===== src/rtl/pulse_ox_pkg.sv =====
// Shared types and defaults for the pulse-oximetry front end.
package pulse_ox_pkg;

  localparam int ADC_W          = 8;
  localparam int DEF_CLK_DIV    = 4;
  localparam int DEF_SETTLE_CYC = 16;

  typedef enum logic [2:0] {
    IDLE,
    RED_SETTLE,
    RED_READ,
    IR_SETTLE,
    IR_READ,
    PUBLISH
  } state_t;

endpackage


===== src/rtl/adc_serial_rx.sv =====
// Serial ADC reader: one pulse on go runs a chip-select window of CLK_DIV setup
// cycles plus BITS SCLK periods, shifting adc_sdo in MSB first on each SCLK rise.
module adc_serial_rx
  import pulse_ox_pkg::*;
#(
  parameter int CLK_DIV = DEF_CLK_DIV,
  parameter int BITS    = ADC_W
) (
  input  logic            clk,
  input  logic            rst_n,
  input  logic            go,
  input  logic            adc_sdo,
  output logic            done,
  output logic [BITS-1:0] data,
  output logic            adc_cs_n,
  output logic            adc_sclk
);

  localparam int DIV_W = (CLK_DIV > 1) ? $clog2(CLK_DIV) : 1;
  localparam int PH_W  = $clog2(2 * BITS + 1);
  localparam logic [DIV_W-1:0] DIV_LAST   = DIV_W'(CLK_DIV - 1);
  localparam logic [PH_W-1:0]  PHASE_LAST = PH_W'(2 * BITS);

  logic             active;
  logic [DIV_W-1:0] div;
  logic [PH_W-1:0]  phase;
  logic [BITS-1:0]  shift;

  // Phase 0 is setup; odd phases hold SCLK low, even phases hold it high.
  always_ff @(posedge clk or negedge rst_n) begin
    if (!rst_n) begin
      active   <= 1'b0;
      div      <= '0;
      phase    <= '0;
      shift    <= '0;
      adc_cs_n <= 1'b1;
      adc_sclk <= 1'b0;
    end else if (go) begin
      active   <= 1'b1;
      div      <= '0;
      phase    <= '0;
      adc_cs_n <= 1'b0;
      adc_sclk <= 1'b0;
    end else if (active) begin
      if (div == DIV_LAST) begin
        div <= '0;
        if (phase == PHASE_LAST) begin
          active   <= 1'b0;
          adc_cs_n <= 1'b1;
          adc_sclk <= 1'b0;
        end else begin
          phase    <= phase + 1'b1;
          adc_sclk <= phase[0];
          if (phase[0]) shift <= {shift[BITS-2:0], adc_sdo};
        end
      end else begin
        div <= div + 1'b1;
      end
    end
  end

  assign done = active && (div == DIV_LAST) && (phase == PHASE_LAST);
  assign data = shift;

endmodule


===== src/rtl/adc_led_sequencer.sv =====
// Measurement frame sequencer: RED settle/read, IR settle/read, then publishes
// both samples with a single valid strobe.
module adc_led_sequencer
  import pulse_ox_pkg::*;
#(
  parameter int CLK_DIV    = DEF_CLK_DIV,
  parameter int SETTLE_CYC = DEF_SETTLE_CYC,
  parameter int ADC_BITS   = ADC_W
) (
  input  logic                CLK_Filter,
  input  logic                rst_n,
  input  logic                start,
  input  logic                clear_ovr,
  input  logic                adc_sdo,
  output logic                adc_cs_n,
  output logic                adc_sclk,
  output logic                led_red,
  output logic                led_ir,
  output logic [ADC_BITS-1:0] RED_ADC_Value,
  output logic [ADC_BITS-1:0] IR_ADC_Value,
  output logic                sample_valid,
  output logic                busy,
  output logic                overrun
);

  localparam int SW = (SETTLE_CYC > 1) ? $clog2(SETTLE_CYC) : 1;
  localparam logic [SW-1:0] SETTLE_LAST = SW'(SETTLE_CYC - 1);

  state_t              state, next_state;
  logic [SW-1:0]       settle_cnt;
  logic                settle_done;
  logic                go;
  logic                rx_done;
  logic [ADC_BITS-1:0] rx_data;
  logic [ADC_BITS-1:0] red_hold, ir_hold;

  adc_serial_rx #(
    .CLK_DIV(CLK_DIV),
    .BITS   (ADC_BITS)
  ) u_rx (
    .clk     (CLK_Filter),
    .rst_n   (rst_n),
    .go      (go),
    .adc_sdo (adc_sdo),
    .done    (rx_done),
    .data    (rx_data),
    .adc_cs_n(adc_cs_n),
    .adc_sclk(adc_sclk)
  );

  assign settle_done = (settle_cnt == SETTLE_LAST);

  always_comb begin
    next_state = state;
    go         = 1'b0;
    case (state)
      IDLE:       if (start) next_state = RED_SETTLE;
      RED_SETTLE: if (settle_done) begin next_state = RED_READ; go = 1'b1; end
      RED_READ:   if (rx_done) next_state = IR_SETTLE;
      IR_SETTLE:  if (settle_done) begin next_state = IR_READ; go = 1'b1; end
      IR_READ:    if (rx_done) next_state = PUBLISH;
      PUBLISH:    next_state = IDLE;
      default:    next_state = IDLE;
    endcase
  end

  // LED and busy flops follow next_state so they line up with the state register.
  always_ff @(posedge CLK_Filter or negedge rst_n) begin
    if (!rst_n) begin
      state         <= IDLE;
      settle_cnt    <= '0;
      red_hold      <= '0;
      ir_hold       <= '0;
      led_red       <= 1'b0;
      led_ir        <= 1'b0;
      busy          <= 1'b0;
      sample_valid  <= 1'b0;
      RED_ADC_Value <= '0;
      IR_ADC_Value  <= '0;
      overrun       <= 1'b0;
    end else begin
      state <= next_state;
      if ((state == RED_SETTLE || state == IR_SETTLE) && !settle_done)
        settle_cnt <= settle_cnt + 1'b1;
      else
        settle_cnt <= '0;
      if (state == RED_READ && rx_done) red_hold <= rx_data;
      if (state == IR_READ && rx_done)  ir_hold  <= rx_data;
      led_red      <= (next_state == RED_SETTLE) || (next_state == RED_READ);
      led_ir       <= (next_state == IR_SETTLE) || (next_state == IR_READ);
      busy         <= (next_state != IDLE);
      sample_valid <= (state == PUBLISH);
      if (state == PUBLISH) begin
        RED_ADC_Value <= red_hold;
        IR_ADC_Value  <= ir_hold;
      end
      if (start && state != IDLE) overrun <= 1'b1;
      else if (clear_ovr)         overrun <= 1'b0;
    end
  end

endmodule


===== config.mk =====
export PLATFORM = asap7
export DESIGN_NAME = adc_led_sequencer
export DESIGN_NICKNAME = d
export VERILOG_FILES = /design/src/rtl/pulse_ox_pkg.sv /design/src/rtl/adc_serial_rx.sv /design/src/rtl/adc_led_sequencer.sv
export SDC_FILE = /design/constraint.sdc
export NUM_CORES = 1
export LEC_CHECK = 0
export BUFFER_PORTS_ARGS = -buffer_cell BUFx2_ASAP7_75t_R
export CAP_MARGIN = 20
export CORE_ASPECT_RATIO = 0.9
export CORE_MARGIN = 1
export CORE_UTILIZATION = 30
export CORNER = TC
export DETAILED_ROUTE_END_ITERATION = 6
export PLACE_DENSITY = 0.55
export SYNTH_ARGS = -nofsm -noshare
export SYNTH_HDL_FRONTEND = slang
export SYNTH_SLANG_ARGS = --single-unit

===== constraint.sdc =====
# times in ps, capacitances in fF
create_clock -name CLK_Filter -period 260 [get_ports CLK_Filter]
set_clock_uncertainty 5 [all_clocks]
set_input_delay 52 -clock CLK_Filter [delete_from_list [all_inputs] [get_ports CLK_Filter]]
set_output_delay 52 -clock CLK_Filter [all_outputs]
set_load 5 [all_outputs]

===== asap7_excerpts/config.mk =====
# Some lines of asap7/config.mk
# The design's config.mk overrides what is set with ?=.
export DONT_USE_CELLS          = *x1p*_ASAP7* *xp*_ASAP7*
export DONT_USE_CELLS          += SDF* ICG*
export IO_PLACER_H             ?= M4
export IO_PLACER_V             ?= M5
export PLACE_DENSITY ?= 0.60
export MIN_ROUTING_LAYER       ?= M2
export MIN_CLK_ROUTING_LAYER   ?= M4
export MAX_ROUTING_LAYER       ?= M7

===== asap7_excerpts/tech.lef =====
# Some lines of asap7/lef/asap7_tech_1x_201209.lef
LAYER M1
  TYPE ROUTING ;
  DIRECTION VERTICAL ;
  PITCH 0.036 ;
  WIDTH 0.018 ;
END M1
LAYER M2
  TYPE ROUTING ;
  DIRECTION HORIZONTAL ;
  WIDTH 0.018 ;
  PITCH 0.045 0.036 ;
END M2
LAYER M3
  TYPE ROUTING ;
  DIRECTION VERTICAL ;
  PITCH 0.036 ;
  WIDTH 0.018 ;
END M3
LAYER M4
  TYPE ROUTING ;
  DIRECTION HORIZONTAL ;
  PITCH 0.048 ;
  WIDTH 0.024 ;
END M4
LAYER M5
  TYPE ROUTING ;
  DIRECTION VERTICAL ;
  PITCH 0.048 ;
  WIDTH 0.024 ;
END M5
LAYER M6
  TYPE ROUTING ;
  DIRECTION HORIZONTAL ;
  PITCH 0.064 ;
  WIDTH 0.032 ;
END M6
LAYER M7
  TYPE ROUTING ;
  DIRECTION VERTICAL ;
  PITCH 0.064 ;
  WIDTH 0.032 ;
  TYPE ROUTING ;
  DIRECTION VERTICAL ;
END M7
# Some lines of asap7/lef/asap7sc7p5t_28_R_1x_220121a.lef
SITE asap7sc7p5t
  CLASS CORE ;
  SIZE 0.054 BY 0.270 ;
END asap7sc7p5t

===== asap7_excerpts/setRC.tcl =====
# Some lines of asap7/setRC.tcl
# Resistance in kohm and capacitance in fF, per um of wire. Final timing uses extracted values instead.
set_layer_rc -layer M2 -resistance 4.62311E-02 -capacitance 1.84542E-01
set_layer_rc -layer M3 -resistance 3.63251E-02 -capacitance 1.53955E-01
set_layer_rc -layer M4 -resistance 2.03083E-02 -capacitance 1.89434E-01
set_layer_rc -layer M5 -resistance 1.93005E-02 -capacitance 1.71593E-01
set_layer_rc -layer M6 -resistance 1.18619E-02 -capacitance 1.76146E-01
set_layer_rc -layer M7 -resistance 1.25311E-02 -capacitance 1.47030E-01
set_wire_rc -signal -resistance 3.23151E-02 -capacitance 1.73323E-01
set_wire_rc -clock -resistance 5.13971E-02 -capacitance 1.44549E-01

===== asap7_excerpts/cells.lib =====
/* Excerpt of the cell library that the flow read, with its values unchanged. It holds, for a
   selection of cell families, the type with the most total area after synthesis of the first run.
   It also covers part of the worst setup path after synthesis of the first run. Delay tables are
   given for some arcs of that path. All files have the units and conditions of the first.
   Everything else is left out. */
/* asap7/lib/NLDM/asap7sc7p5t_AO_RVT_TT_nldm_211120.lib.gz */
library (asap7sc7p5t_AO_RVT_TT_nldm_211120) {
  delay_model : table_lookup;
  capacitive_load_unit (1,ff);
  leakage_power_unit : "1pW";
  time_unit : "1ps";
  voltage_unit : "1V";
  nom_temperature : 25;
  nom_voltage : 0.7;
  operating_conditions (PVT_0P7V_25C) {
    process : 1;
    temperature : 25;
    voltage : 0.7;
  }
  cell (AOI21x1_ASAP7_75t_R) {
    area : 0.11664;
    leakage_power () {
      value : 126.959;
    }
    pin (Y) {
      direction : output;
      function : "(!A1 * !B) + (!A2 * !B)";
    }
    pin (A1) {
      direction : input;
      capacitance : 1.11252;
    }
    pin (A2) {
      direction : input;
      capacitance : 0.963289;
    }
    pin (B) {
      direction : input;
      capacitance : 1.13437;
    }
  }
}
/* asap7/lib/NLDM/asap7sc7p5t_INVBUF_RVT_TT_nldm_220122.lib.gz */
library (asap7sc7p5t_INVBUF_RVT_TT_nldm_211120) {
  lu_table_template (delay_template_7x7_x1) {
    variable_1 : input_net_transition;
    variable_2 : total_output_net_capacitance;
  }
  cell (BUFx6f_ASAP7_75t_R) {
    area : 0.1458;
    pin (Y) {
      direction : output;
      function : "A";
      timing () {
        related_pin : "A";
        timing_sense : positive_unate;
        timing_type : combinational;
        cell_fall (delay_template_7x7_x1) {
          index_1 ("5, 10, 20, 40, 80, 160, 320");
          index_2 ("2.88, 5.76, 11.52, 23.04, 46.08, 92.16, 184.32");
          values ( \
            "15.8558, 18.1043, 21.8641, 28.5753, 41.4033, 66.7055, 117.228", \
            "17.6858, 19.9362, 23.7036, 30.4251, 43.2495, 68.5685, 119.083", \
            "21.2604, 23.4789, 27.2467, 33.9522, 46.7578, 72.028, 122.543", \
            "27.2737, 29.6023, 33.501, 40.2615, 53.0502, 78.4474, 128.971", \
            "35.5785, 38.1133, 42.1747, 49.1103, 61.9839, 87.2891, 137.748", \
            "46.8189, 49.6562, 54.0969, 61.3466, 74.2953, 99.6163, 150.213", \
            "62.2754, 65.5446, 70.569, 78.3292, 91.6669, 116.761, 167" \
          );
        }
      }
    }
    pin (A) {
      direction : input;
      capacitance : 1.20287;
    }
  }
}
/* asap7/lib/NLDM/asap7sc7p5t_OA_RVT_TT_nldm_211120.lib.gz */
library (asap7sc7p5t_OA_RVT_TT_nldm_211120) {
  lu_table_template (delay_template_7x7_x1) {
    variable_1 : input_net_transition;
    variable_2 : total_output_net_capacitance;
  }
  cell (OA21x2_ASAP7_75t_R) {
    area : 0.10206;
    leakage_power () {
      value : 177.822;
    }
    pin (Y) {
      direction : output;
      function : "(A1 * B) + (A2 * B)";
      timing () {
        related_pin : "A2";
        timing_sense : positive_unate;
        timing_type : combinational;
        cell_rise (delay_template_7x7_x1) {
          index_1 ("5, 10, 20, 40, 80, 160, 320");
          index_2 ("1.44, 2.88, 5.76, 11.52, 23.04, 46.08, 92.16");
          values ( \
            "20.4887, 24.1613, 30.5242, 42.2934, 65.2524, 110.895, 202.052", \
            "21.9589, 25.6327, 31.9927, 43.7654, 66.7226, 112.372, 203.535", \
            "25.0815, 28.7889, 35.1427, 46.9353, 69.8954, 115.543, 206.698", \
            "30.4579, 34.2161, 40.6171, 52.3912, 75.3931, 120.895, 212.078", \
            "37.5219, 41.3087, 47.7612, 59.6693, 82.7728, 128.479, 219.645", \
            "46.9983, 50.9958, 57.5729, 69.4294, 92.5003, 138.457, 229.699", \
            "59.203, 63.6629, 70.8794, 82.654, 105.725, 151.373, 243.092" \
          );
        }
      }
    }
    pin (A1) {
      direction : input;
      capacitance : 0.554684;
    }
    pin (A2) {
      direction : input;
      capacitance : 0.584891;
    }
    pin (B) {
      direction : input;
      capacitance : 0.572654;
    }
  }
}
/* asap7/lib/NLDM/asap7sc7p5t_SEQ_RVT_TT_nldm_220123.lib */
library (asap7sc7p5t_SEQ_RVT_TT_nldm_220123) {
  cell (DFFASRHQNx1_ASAP7_75t_R) {
    area : 0.37908;
    leakage_power () {
      value : 288.555;
    }
    pin (QN) {
      direction : output;
      function : "IQN";
    }
    pin (CLK) {
      direction : input;
      capacitance : 0.462899;
    }
    pin (D) {
      direction : input;
      capacitance : 0.561679;
    }
    pin (RESETN) {
      direction : input;
      capacitance : 0.73979;
    }
    pin (SETN) {
      direction : input;
      capacitance : 1.07945;
    }
    ff (IQN,IQNN) {
      clear : "!SETN";
      clocked_on : "CLK";
      next_state : "!D";
      preset : "!RESETN";
    }
  }
}
/* asap7/lib/NLDM/asap7sc7p5t_SIMPLE_RVT_TT_nldm_211120.lib.gz */
library (asap7sc7p5t_SIMPLE_RVT_TT_nldm_211120) {
  lu_table_template (delay_template_7x7_x1) {
    variable_1 : input_net_transition;
    variable_2 : total_output_net_capacitance;
  }
  cell (AND3x1_ASAP7_75t_R) {
    area : 0.08748;
    leakage_power () {
      value : 100.76;
    }
    pin (Y) {
      direction : output;
      function : "(A * B * C)";
    }
    pin (A) {
      direction : input;
      capacitance : 0.589755;
    }
    pin (B) {
      direction : input;
      capacitance : 0.553015;
    }
    pin (C) {
      direction : input;
      capacitance : 0.55229;
    }
  }
  cell (NAND2x1_ASAP7_75t_R) {
    area : 0.08748;
    leakage_power () {
      value : 91.2355;
    }
    pin (Y) {
      direction : output;
      function : "(!A) + (!B)";
    }
    pin (A) {
      direction : input;
      capacitance : 0.990183;
    }
    pin (B) {
      direction : input;
      capacitance : 0.990331;
    }
  }
  cell (OR4x1_ASAP7_75t_R) {
    area : 0.10206;
    pin (Y) {
      direction : output;
      function : "(A) + (B) + (C) + (D)";
      timing () {
        related_pin : "B";
        timing_sense : positive_unate;
        timing_type : combinational;
        cell_fall (delay_template_7x7_x1) {
          index_1 ("5, 10, 20, 40, 80, 160, 320");
          index_2 ("0.72, 1.44, 2.88, 5.76, 11.52, 23.04, 46.08");
          values ( \
            "34.338, 38.4063, 45.0185, 56.0514, 75.7499, 113.464, 188.187", \
            "35.3552, 39.434, 46.0291, 57.0658, 76.7878, 114.492, 189.221", \
            "37.5363, 41.6042, 48.1986, 59.2439, 78.9521, 116.69, 191.4", \
            "42.1769, 46.2311, 52.866, 63.899, 83.5631, 121.275, 196.013", \
            "49.3899, 53.6617, 60.4896, 71.8317, 91.7006, 129.451, 204.191", \
            "60.6361, 65.0833, 72.185, 83.6649, 103.801, 142.077, 216.887", \
            "78.3083, 83.2131, 90.7215, 102.581, 122.955, 161.18, 236.412" \
          );
        }
      }
    }
    pin (A) {
      direction : input;
      capacitance : 0.596175;
    }
    pin (B) {
      direction : input;
      capacitance : 0.551855;
    }
    pin (C) {
      direction : input;
      capacitance : 0.547777;
    }
    pin (D) {
      direction : input;
      capacitance : 0.567232;
    }
  }
}

Word level (Yosys, flattened, before mapping):

Index checks and enable logic that the tools add are counted.

* bits in registers: 62
* bits of input ports: 5
* output and inout port bits: 23
* word-level logic and storage cells: 87

* add/subtract/negate cells: 3
* equal/unequal tests: 13
* multiplexer cells: 30
* bitwise operators: 2
* reduce and logical (&&, ||, !) cells: 22

Operator list (number)
* $mux W5: 4
* $mux W1: 16
* $mux W3: 5
* $pmux W3 S5: 1
* $eq A3 B2 Y1 const B: 4
* $eq A3 B3 Y1 const B: 3
* $reduce_bool A2 Y1: 4
* $eq A3 B1 Y1 const B: 2
* $logic_and A1 B1 Y1: 6
* $mux W2: 3
* $reduce_and A3 Y1: 2
* $reduce_bool A3 Y1: 2
* $add A5 B1 Y5 const B: 1
* $eq A5 B5 Y1 const B: 1
* $reduce_and A5 Y1: 1
* $add A4 B1 Y4 const B: 1
* $eq A4 B4 Y1 const B: 1
* $mux W4: 1
* $logic_not A3 Y1: 1
* $logic_or A1 B1 Y1: 3
* $add A2 B1 Y2 const B: 1
* $eq A2 B2 Y1 const B: 1
* $ne A2 B2 Y1 const B: 1
* $not A1 Y1: 2
* other kinds (3): 3

Logic depth before layout (Yosys ltp):

Gate-level depths: netlist of the first run.

* depth in word-level cells: 7
* mapped depth: 7
* gate-level depth less buffers: 4

Modules after synthesis:

From an unflattened synthesis of the first run, not the netlist that was laid out.

* cell total of the unflattened synthesis: 281
* area total of the unflattened synthesis: 42.646 µm²

Modules (own cells, without submodules)
* adc_led_sequencer: instances 1, cells each 202, area an instance 30.603 µm²
* adc_serial_rx: instances 1, cells each 79, area an instance 12.043 µm²

Worst setup path after synthesis of the first run:

Ideal clock, no wire load.

* path kind: register -> register
* from: register settle_cnt[0]
* to: register u_rx.shift[0] (netlist: u_rx.data[0])
* library setup time: 18.9 ps
* data arrival time: 231.5 ps
* required time: 236.1 ps
* slack: 4.6 ps
* cell stages (with the launch flop): 6
* clock period less this slack: 255.4 ps
* cell sequence: DFFASRHQNx1 OR4x1 OR3x1 BUFx6f NAND2x2 OA21x2

* cells in the longest elaborated chain, start to end: 5

Ends and longest elaborated chain
* start, declared: line adc_led_sequencer.sv:30 `logic [SW-1:0] settle_cnt;`
* start signal, assigned: line adc_led_sequencer.sv:84 `settle_cnt <= settle_cnt + 1'b1;`
* $eq A4 B4 Y1: line adc_led_sequencer.sv:51 `assign settle_done = (settle_cnt == SETTLE_LAST);`
* $mux W1: line adc_led_sequencer.sv:58, adc_led_sequencer.sv:60
* $mux W1
* $not A1 Y1 (no source line)
* $reduce_and A5 Y1 (no source line)
* end signal, assigned: line adc_serial_rx.sv:54 `if (phase[0]) shift <= {shift[BITS-2:0], adc_sdo};`
* end, declared: line adc_serial_rx.sv:27 `logic [BITS-1:0] shift;`

Every way passes these cells.
A chain may end at the register's enable or synchronous reset.

Worst setup path in the final report of the first run:

* from: register u_rx.active
* to: register u_rx.phase[4]

* cells in the longest elaborated chain, start to end: 2

Ends and longest elaborated chain
* start, declared: line adc_serial_rx.sv:24 `logic active;`
* start signal, assigned: line adc_serial_rx.sv:32 `active <= 1'b0;`
* start signal, assigned: line adc_serial_rx.sv:39 `active <= 1'b1;`
* start signal, assigned: line adc_serial_rx.sv:48 `active <= 1'b0;`
* $reduce_bool A2 Y1 (no source line)
* $reduce_and A3 Y1 (no source line)
* end signal, assigned: line adc_serial_rx.sv:52 `phase <= phase + 1'b1;`
* end, declared: line adc_serial_rx.sv:26 `logic [PH_W-1:0] phase;`

Every way passes these cells.

Cells and area after synthesis of the first run, for the excerpt's cell types:

Instances and area
* DFFASRHQNx1: number 62, area of all instances 23.503 µm²
* OA21x2: number 39, area of all instances 3.980 µm²
* AOI21x1: number 23, area of all instances 2.683 µm²
* NAND2x1: number 21, area of all instances 1.837 µm²
* AND3x1: number 18, area of all instances 1.575 µm²
* OR4x1: number 4, area of all instances 0.408 µm²
* BUFx6f: number 1, area of all instances 0.146 µm²
* other types (23): number 87, area of all instances 7.290 µm²
* total: number 255, area of all instances 41.422 µm²

Slew, load and delay along the worst setup path after synthesis of the first run:

Ideal clock, no wire load.

* path kind: register -> register
* launch clock arrival: 0.0 ps

Arc by arc
* DFFASRHQNx1: timing arc CLK to QN, edges rise to fall, input slew 0.0 ps, load 3.56 fF, cell delay 68.7 ps, output arrival 68.7 ps
* OR4x1: timing arc B to Y, edges fall to fall, input slew 42.5 ps, load 2.62 fF, cell delay 52.1 ps, output arrival 120.8 ps
* OR3x1: timing arc C to Y, edges fall to fall, input slew 27.2 ps, load 1.20 fF, cell delay 34.9 ps, output arrival 155.7 ps
* BUFx6f: timing arc A to Y, edges fall to fall, input slew 15.4 ps, load 6.81 fF, cell delay 22.5 ps, output arrival 178.2 ps
* NAND2x2: timing arc A to Y, edges fall to rise, input slew 12.5 ps, load 7.33 fF, cell delay 24.9 ps, output arrival 203.2 ps
* OA21x2: timing arc A2 to Y, edges rise to rise, input slew 41.0 ps, load 0.56 fF, cell delay 28.3 ps, output arrival 231.5 ps

* data arrival time: 231.5 ps
* required time: 236.1 ps
* slack: 4.6 ps

==> run metrics, run 1 <==
root buffer cell BUFx4; Leak 0.0368 uW; worst min path class in2reg; average wire per standard cell 1.53 um; critical path type reg2reg; vias per inst 5.78; most frequent cell after synthesis DFFASRHQNx1; Post-route DRC 0; Main synth FF type DFFASRHQNx1; Setup WS post-layout 9.49 ps; GP Congestion 0.520; core area 133 um2; Slew Limit Headroom 0.740; Yosys reg bits 62; # IOs 28; die area 189 um2; Hold Vio Cnt, Final 0; grt total ovfl 0; largest cells by area after synthesis DFFASRHQNx1 (57%), OA21x2 (9.6%), AOI21x1 (6.5%); pre-CTS setup slack roughly 5.7 ps; buffers added on ports 27; global-route wire length before repair 1130 um; vias in the first global route roughly 2300; Starting Density 0.312; f_max about 4000 MHz; row cnt 40; post-route cell area 51.3 um2; crit path DAT 290 ps; Cell Area, Placed ~49 um2; Startpoint Class register; Total GRT Usage 0.0468; H-tree levels 3; number of buffers on the longest clock path 2; Starting DRT DRC Count 50; max_cap viols 0; status complete, no violations; drt pass-1 iters 4; overall die width 14.4 um; CTS Sinks slightly above 60; peak supply drop 4.42 mV; Final Max Slew Viols 0; Post-Syn Area 41.4 um2; register area share after synthesis 0.567; crit share post-route 0.963; Final min period 251 ps; RSZ-0062 raised after global routing false; vias post-DR 2597; worst-skew pair later-pin latency ~62 ps; final wirelength just under 700 um; Worst Path Max Fanout 6; Post-DP HPWL 492 um; Yosys Warn Count 1; critical path endpoint category register; setup TNS 0 ps; mean post-synth cell area 0.162 um2; Commonest cells post-synth DFFASRHQNx1 (62), OA21x2 (39), INVx1 (29); top cell type by total area after synthesis DFFASRHQNx1; Synth async-reset ratio 1.00; # setup viols final 0; cts bufs inserted 9; share of post-route cells with drive strength above 1 0.344; post-synth top area share 0.567; P&R area growth vs syn 23.9%; TritonCTS clock tree built; pwr dens ~19000 mW/mm2; diodes inserted 0; Net count, final 370; Yosys cell types 30; largest net degree at the start of global routing 48; ANT nets after route 0; Worst-Margin Slew 83.1 ps; clock slew at reported path FFs 20 ps; die height 13.1 um; Req. time, crit path 299 ps; Fillers 676; synthesized instance count 255
==> power by group <==
part | internal (uW) | total, uW | switching (uW)
clock network | 115 | 207 | 92.7
registers | 324 | 389 | 65.1
logic | 182 | 381 | 200
==> layout by cell type, fill, tap and decap left out, drive strengths merged, types with 2 or more instances in the layout <==
cell	Yosys	layout
AND2	8	8
AND3	18	18
AND4	4	4
AO21	3	3
AOI21	23	23
BUF	14	67
DFFASRHQN	62	62
INV	31	31
NAND2	22	22
NOR2	6	6
OA21	39	39
OAI21	4	4
OR3	5	5
OR4	4	4
TIEHI	1	62
XNOR2	2	2
XOR2	3	3
==> cell families (layout without fill, tap and decap cells) <==
kind of cell	Yosys count	after routing	synth area share
xor+xnor	5	5	0.0197
buf+inv	45	98	0.0634
flops	62	62	0.567
compound gates	73	73	0.191
simple gates	69	69	0.158
other cells	1	62	0.00106
==> flip-flops by register name, summed over array words and instances (netlist names), 2 cells and up <==
name,flops
settle_cnt,4
red_hold,8
IR_ADC_Value,8
u_rx.div,2
state,3
RED_ADC_Value,8
u_rx.phase,5
ir_hold,8
u_rx.data,8
==> repair_timing <==
action                                  4_1_cts  5_1_grt
endpoints found under the setup margin        0        9
hold buffers                                  2        0
setup buffers                                 0        1
gates resized for setup                       0        2
endpoints found under the hold margin        15        0
==> worst paths after layout <==
kind	start	endpoint	slack, ps	cells after the start
setup / recovery	u_rx.active	u_rx.phase[4]	9	5
hold / removal	clear_ovr	overrun	5	3
setup reg to reg	u_rx.active	u_rx.phase[4]	9	5
hold reg to reg	overrun	overrun	52	1
max in group asynchronous	rst_n	busy	163	3
min in group asynchronous	rst_n	u_rx.adc_sclk	5	2
==> area by class of cell <==
type / count / area [um2] / area share
clock buffers: 15 / 1.69 / 0.0330
inverters: 31 / 1.39 / 0.0270
multi-input cells: 147 / 15.4 / 0.300
flip-flops and latches: 62 / 23.5 / 0.458
well taps: 80 / 2.33 / 0.0455
tie cells: 62 / 2.71 / 0.0528
repair buffers: 52 / 4.30 / 0.0838
==> routing by layer <==
layer	GRT usage	vias up	wire length, um
M7	0	-	0
M6	0	0	0
M5	0.0236	0	28
M4	0.0212	25	56
M3	0.0792	102	311
M2	0.110	1474	289
M1	-	996	-
==> critical path, stage by stage (launching register included) <==
cell and delay (ps):
DFFASRHQNx1 67, BUFx3 31, OR4x1 46, OR4x1 49, XNOR2x1 15, AND2x2 21
==> metrics by stage <==
step	instances	power, uW	util	hold WS [ps]
6_report	449	978	0.386	5.44
5_1_grt	449	1020	0.386	1.97
4_1_cts	448	981	0.384	4.14
3_5_place_dp	431	773	0.370	52.9
3_3_place_gp	431	771	0.370	52.2
2_1_floorplan	316	680	-	20.3
(Power assumes the default switching activity.)
==> run 2, diff against run 1 <==
--- a/config.mk
+++ b/config.mk
@@ -12,6 +12,7 @@
 export CORE_UTILIZATION = 30
 export CORNER = TC
 export DETAILED_ROUTE_END_ITERATION = 6
+export MAX_ROUTING_LAYER = M5
 export PLACE_DENSITY = 0.55
 export SYNTH_ARGS = -nofsm -noshare
 export SYNTH_HDL_FRONTEND = slang
==> run 2 against run 1 <==
Non-clock buffer count stayed put. Via count shrank 1.5%. Count of clock-buffer cells in the layout is the same. Largest cell class unchanged. Flip-flop and latch count stayed put. Power about the same. Routed wire length is 1.2% higher. First-iteration DRC count up 6.0%. Worst setup slack got worse by 1.6 ps. Register-to-register slack worse by 2 ps. Final cell count unchanged. Global-route usage grew 1.6 points. Core utilization unchanged. Critical path type unchanged.
==> run metrics, run 2 (synthesis results as in run 1) <==
critical path type reg2reg; proportion of power drawn by combinational gates 0.390; status complete, no violations; Worst-Margin Slew around 83 ps; Leak 0.0368 uW; buffers added on ports 27; Starting Density 0.312; Startpoint Class register; share of post-route cells with drive strength above 1 0.344; P&R area growth vs syn 23.9%; f_max 3970 MHz; Worst Hold Path EP overrun; crit path DAT between 200 and 300 ps; Final Max Slew Viols 0; H-tree levels 3; post-route cell area 51.3 um2; worst hold start clear_ovr; vias per inst roughly 5.7; Total GRT Usage 0.0628; die area 189 um2; largest net degree at the start of global routing 48; Net count, final 370; postcts setup bufs 0; overall die width 14.4 um; pre-CTS setup slack 5.62 ps; worst min path class in2reg; TritonCTS clock tree built; drt pass-1 iters 2; FF-to-FF path depth 5; worst reg2reg setup slack 8 ps; critical path endpoint category register; Hold Vio Cnt, Final 0; vias post-DR between 2000 and 3000; Int Pwr 620 uW; Cell Area, Placed 49.3 um2; clock slew at reported path FFs 21 ps; worst-skew pair later-pin latency 62 ps; global-route wire length before repair 1160 um; grt total ovfl 0; vias in the first global route 2406; ANT nets after route 0; setup TNS 0 ps; CTS Sinks 62; Placed Cells 432; row cnt 40; hold depth 3; Cell Count, Final, Fillers Out 449; Final min period 252 ps; RSZ-0062 raised after global routing false; cts bufs inserted 9; Starting DRT DRC Count 53; Setup WS post-layout 7.91 ps; number of buffers on the longest clock path 2; Worst Path Max Fanout 6; net switching power 358 uW; GP Congestion 0.581; diodes inserted 0; reg2reg end u_rx.phase[4]; Post-DP HPWL 503 um; Fillers 673; peak supply drop 4.28 mV; die height 13.1 um; # IOs 28; register share of total power 0.397; core area 133 um2; Post-route DRC 0; Req. time, crit path ~300 ps; most frequent cells in the layout DFFASRHQNx1 (62), TIEHIx1 (62), OA21x2 (39), BUFx2 (32), INVx1 (29); worst flop-to-flop path startpoint u_rx.active; Sw Ratio 0.366; # setup viols final 0; pwr dens between 15000 and 20000 mW/mm2; max_cap viols 0; final wirelength 694 um; average wire per standard cell 1.55 um; root buffer cell BUFx4; crit share post-route 0.970; Clk network pwr share 0.213; Slew Limit Headroom 0.740
run 2: cell counts in the layout (fill, tap and decap cells not counted):
No cell type changed its count.
run 2: area by class of cell:
type                       instances  area (um2)  area share
multi-input combinational        147        15.4       0.300
sequential                        62        23.5       0.458
tie                               62        2.71      0.0528
clock buffer                      15        1.69      0.0330
inverter                          31        1.39      0.0270
timing repair buffer              52        4.30      0.0838
tap                               80        2.33      0.0455
run 2: how the worst max path moves through the flow:
stage | endpoint | slack, ps | depth (start not counted) | startpoint
floorplan | u_rx.data[0] | 5 | 5 | settle_cnt[0]
global placement | red_hold[0] | 10 | 4 | state[0]
detailed placement | red_hold[5] | 6 | 4 | state[0]
CTS | u_rx.phase[4] | 7 | 5 | u_rx.active
global route | u_rx.phase[4] | 1 | 5 | u_rx.active
finish | u_rx.phase[4] | 8 | 5 | u_rx.active
run 2: power groups by stage:
| stage | combinational [uW] | sequential (uW) | clock (uW) |
|---|---|---|---|
| after floorplan | 289 | 391 | 0 |
| after global placement | 379 | 395 | 0 |
| after detailed placement | 381 | 396 | 0 |
| after CTS | 382 | 389 | 213 |
| after global routing | 403 | 395 | 223 |
| final | 381 | 388 | 209 |
run 2: critical path, cell delays in order (launching register included):
cell	delay, ps
DFFASRHQNx1	68
BUFx3	32
OR4x1	45
OR4x1	48
XNOR2x1	15
AND2x2	21
run 2: what timing repair did:
| action | in CTS | in global routing |
|---|---|---|
| hold buffers | 2 | 0 |
| endpoints found under the setup margin | 0 | 10 |
| resized for setup | 0 | 2 |
| endpoints found under the hold margin | 15 | 0 |
run 2: routing by layer:
metal	GRT usage	wire length (um)	vias up
M3	0.0876	319	82
M6	-	0	0
M5	0.0178	19	0
M1	-	-	996
M4	0.0258	51	27
M7	-	0	-
M2	0.107	304	1452
run 2: through the flow:
stage          utilization  hold slack [ps]  power (uW)
3_3_place_gp         0.371             52.3         774
2_1_floorplan            -             20.3         680
4_1_cts              0.385             3.80         984
3_5_place_dp         0.371             52.9         777
5_1_grt              0.386            0.600        1020
6_report             0.386             5.26         978
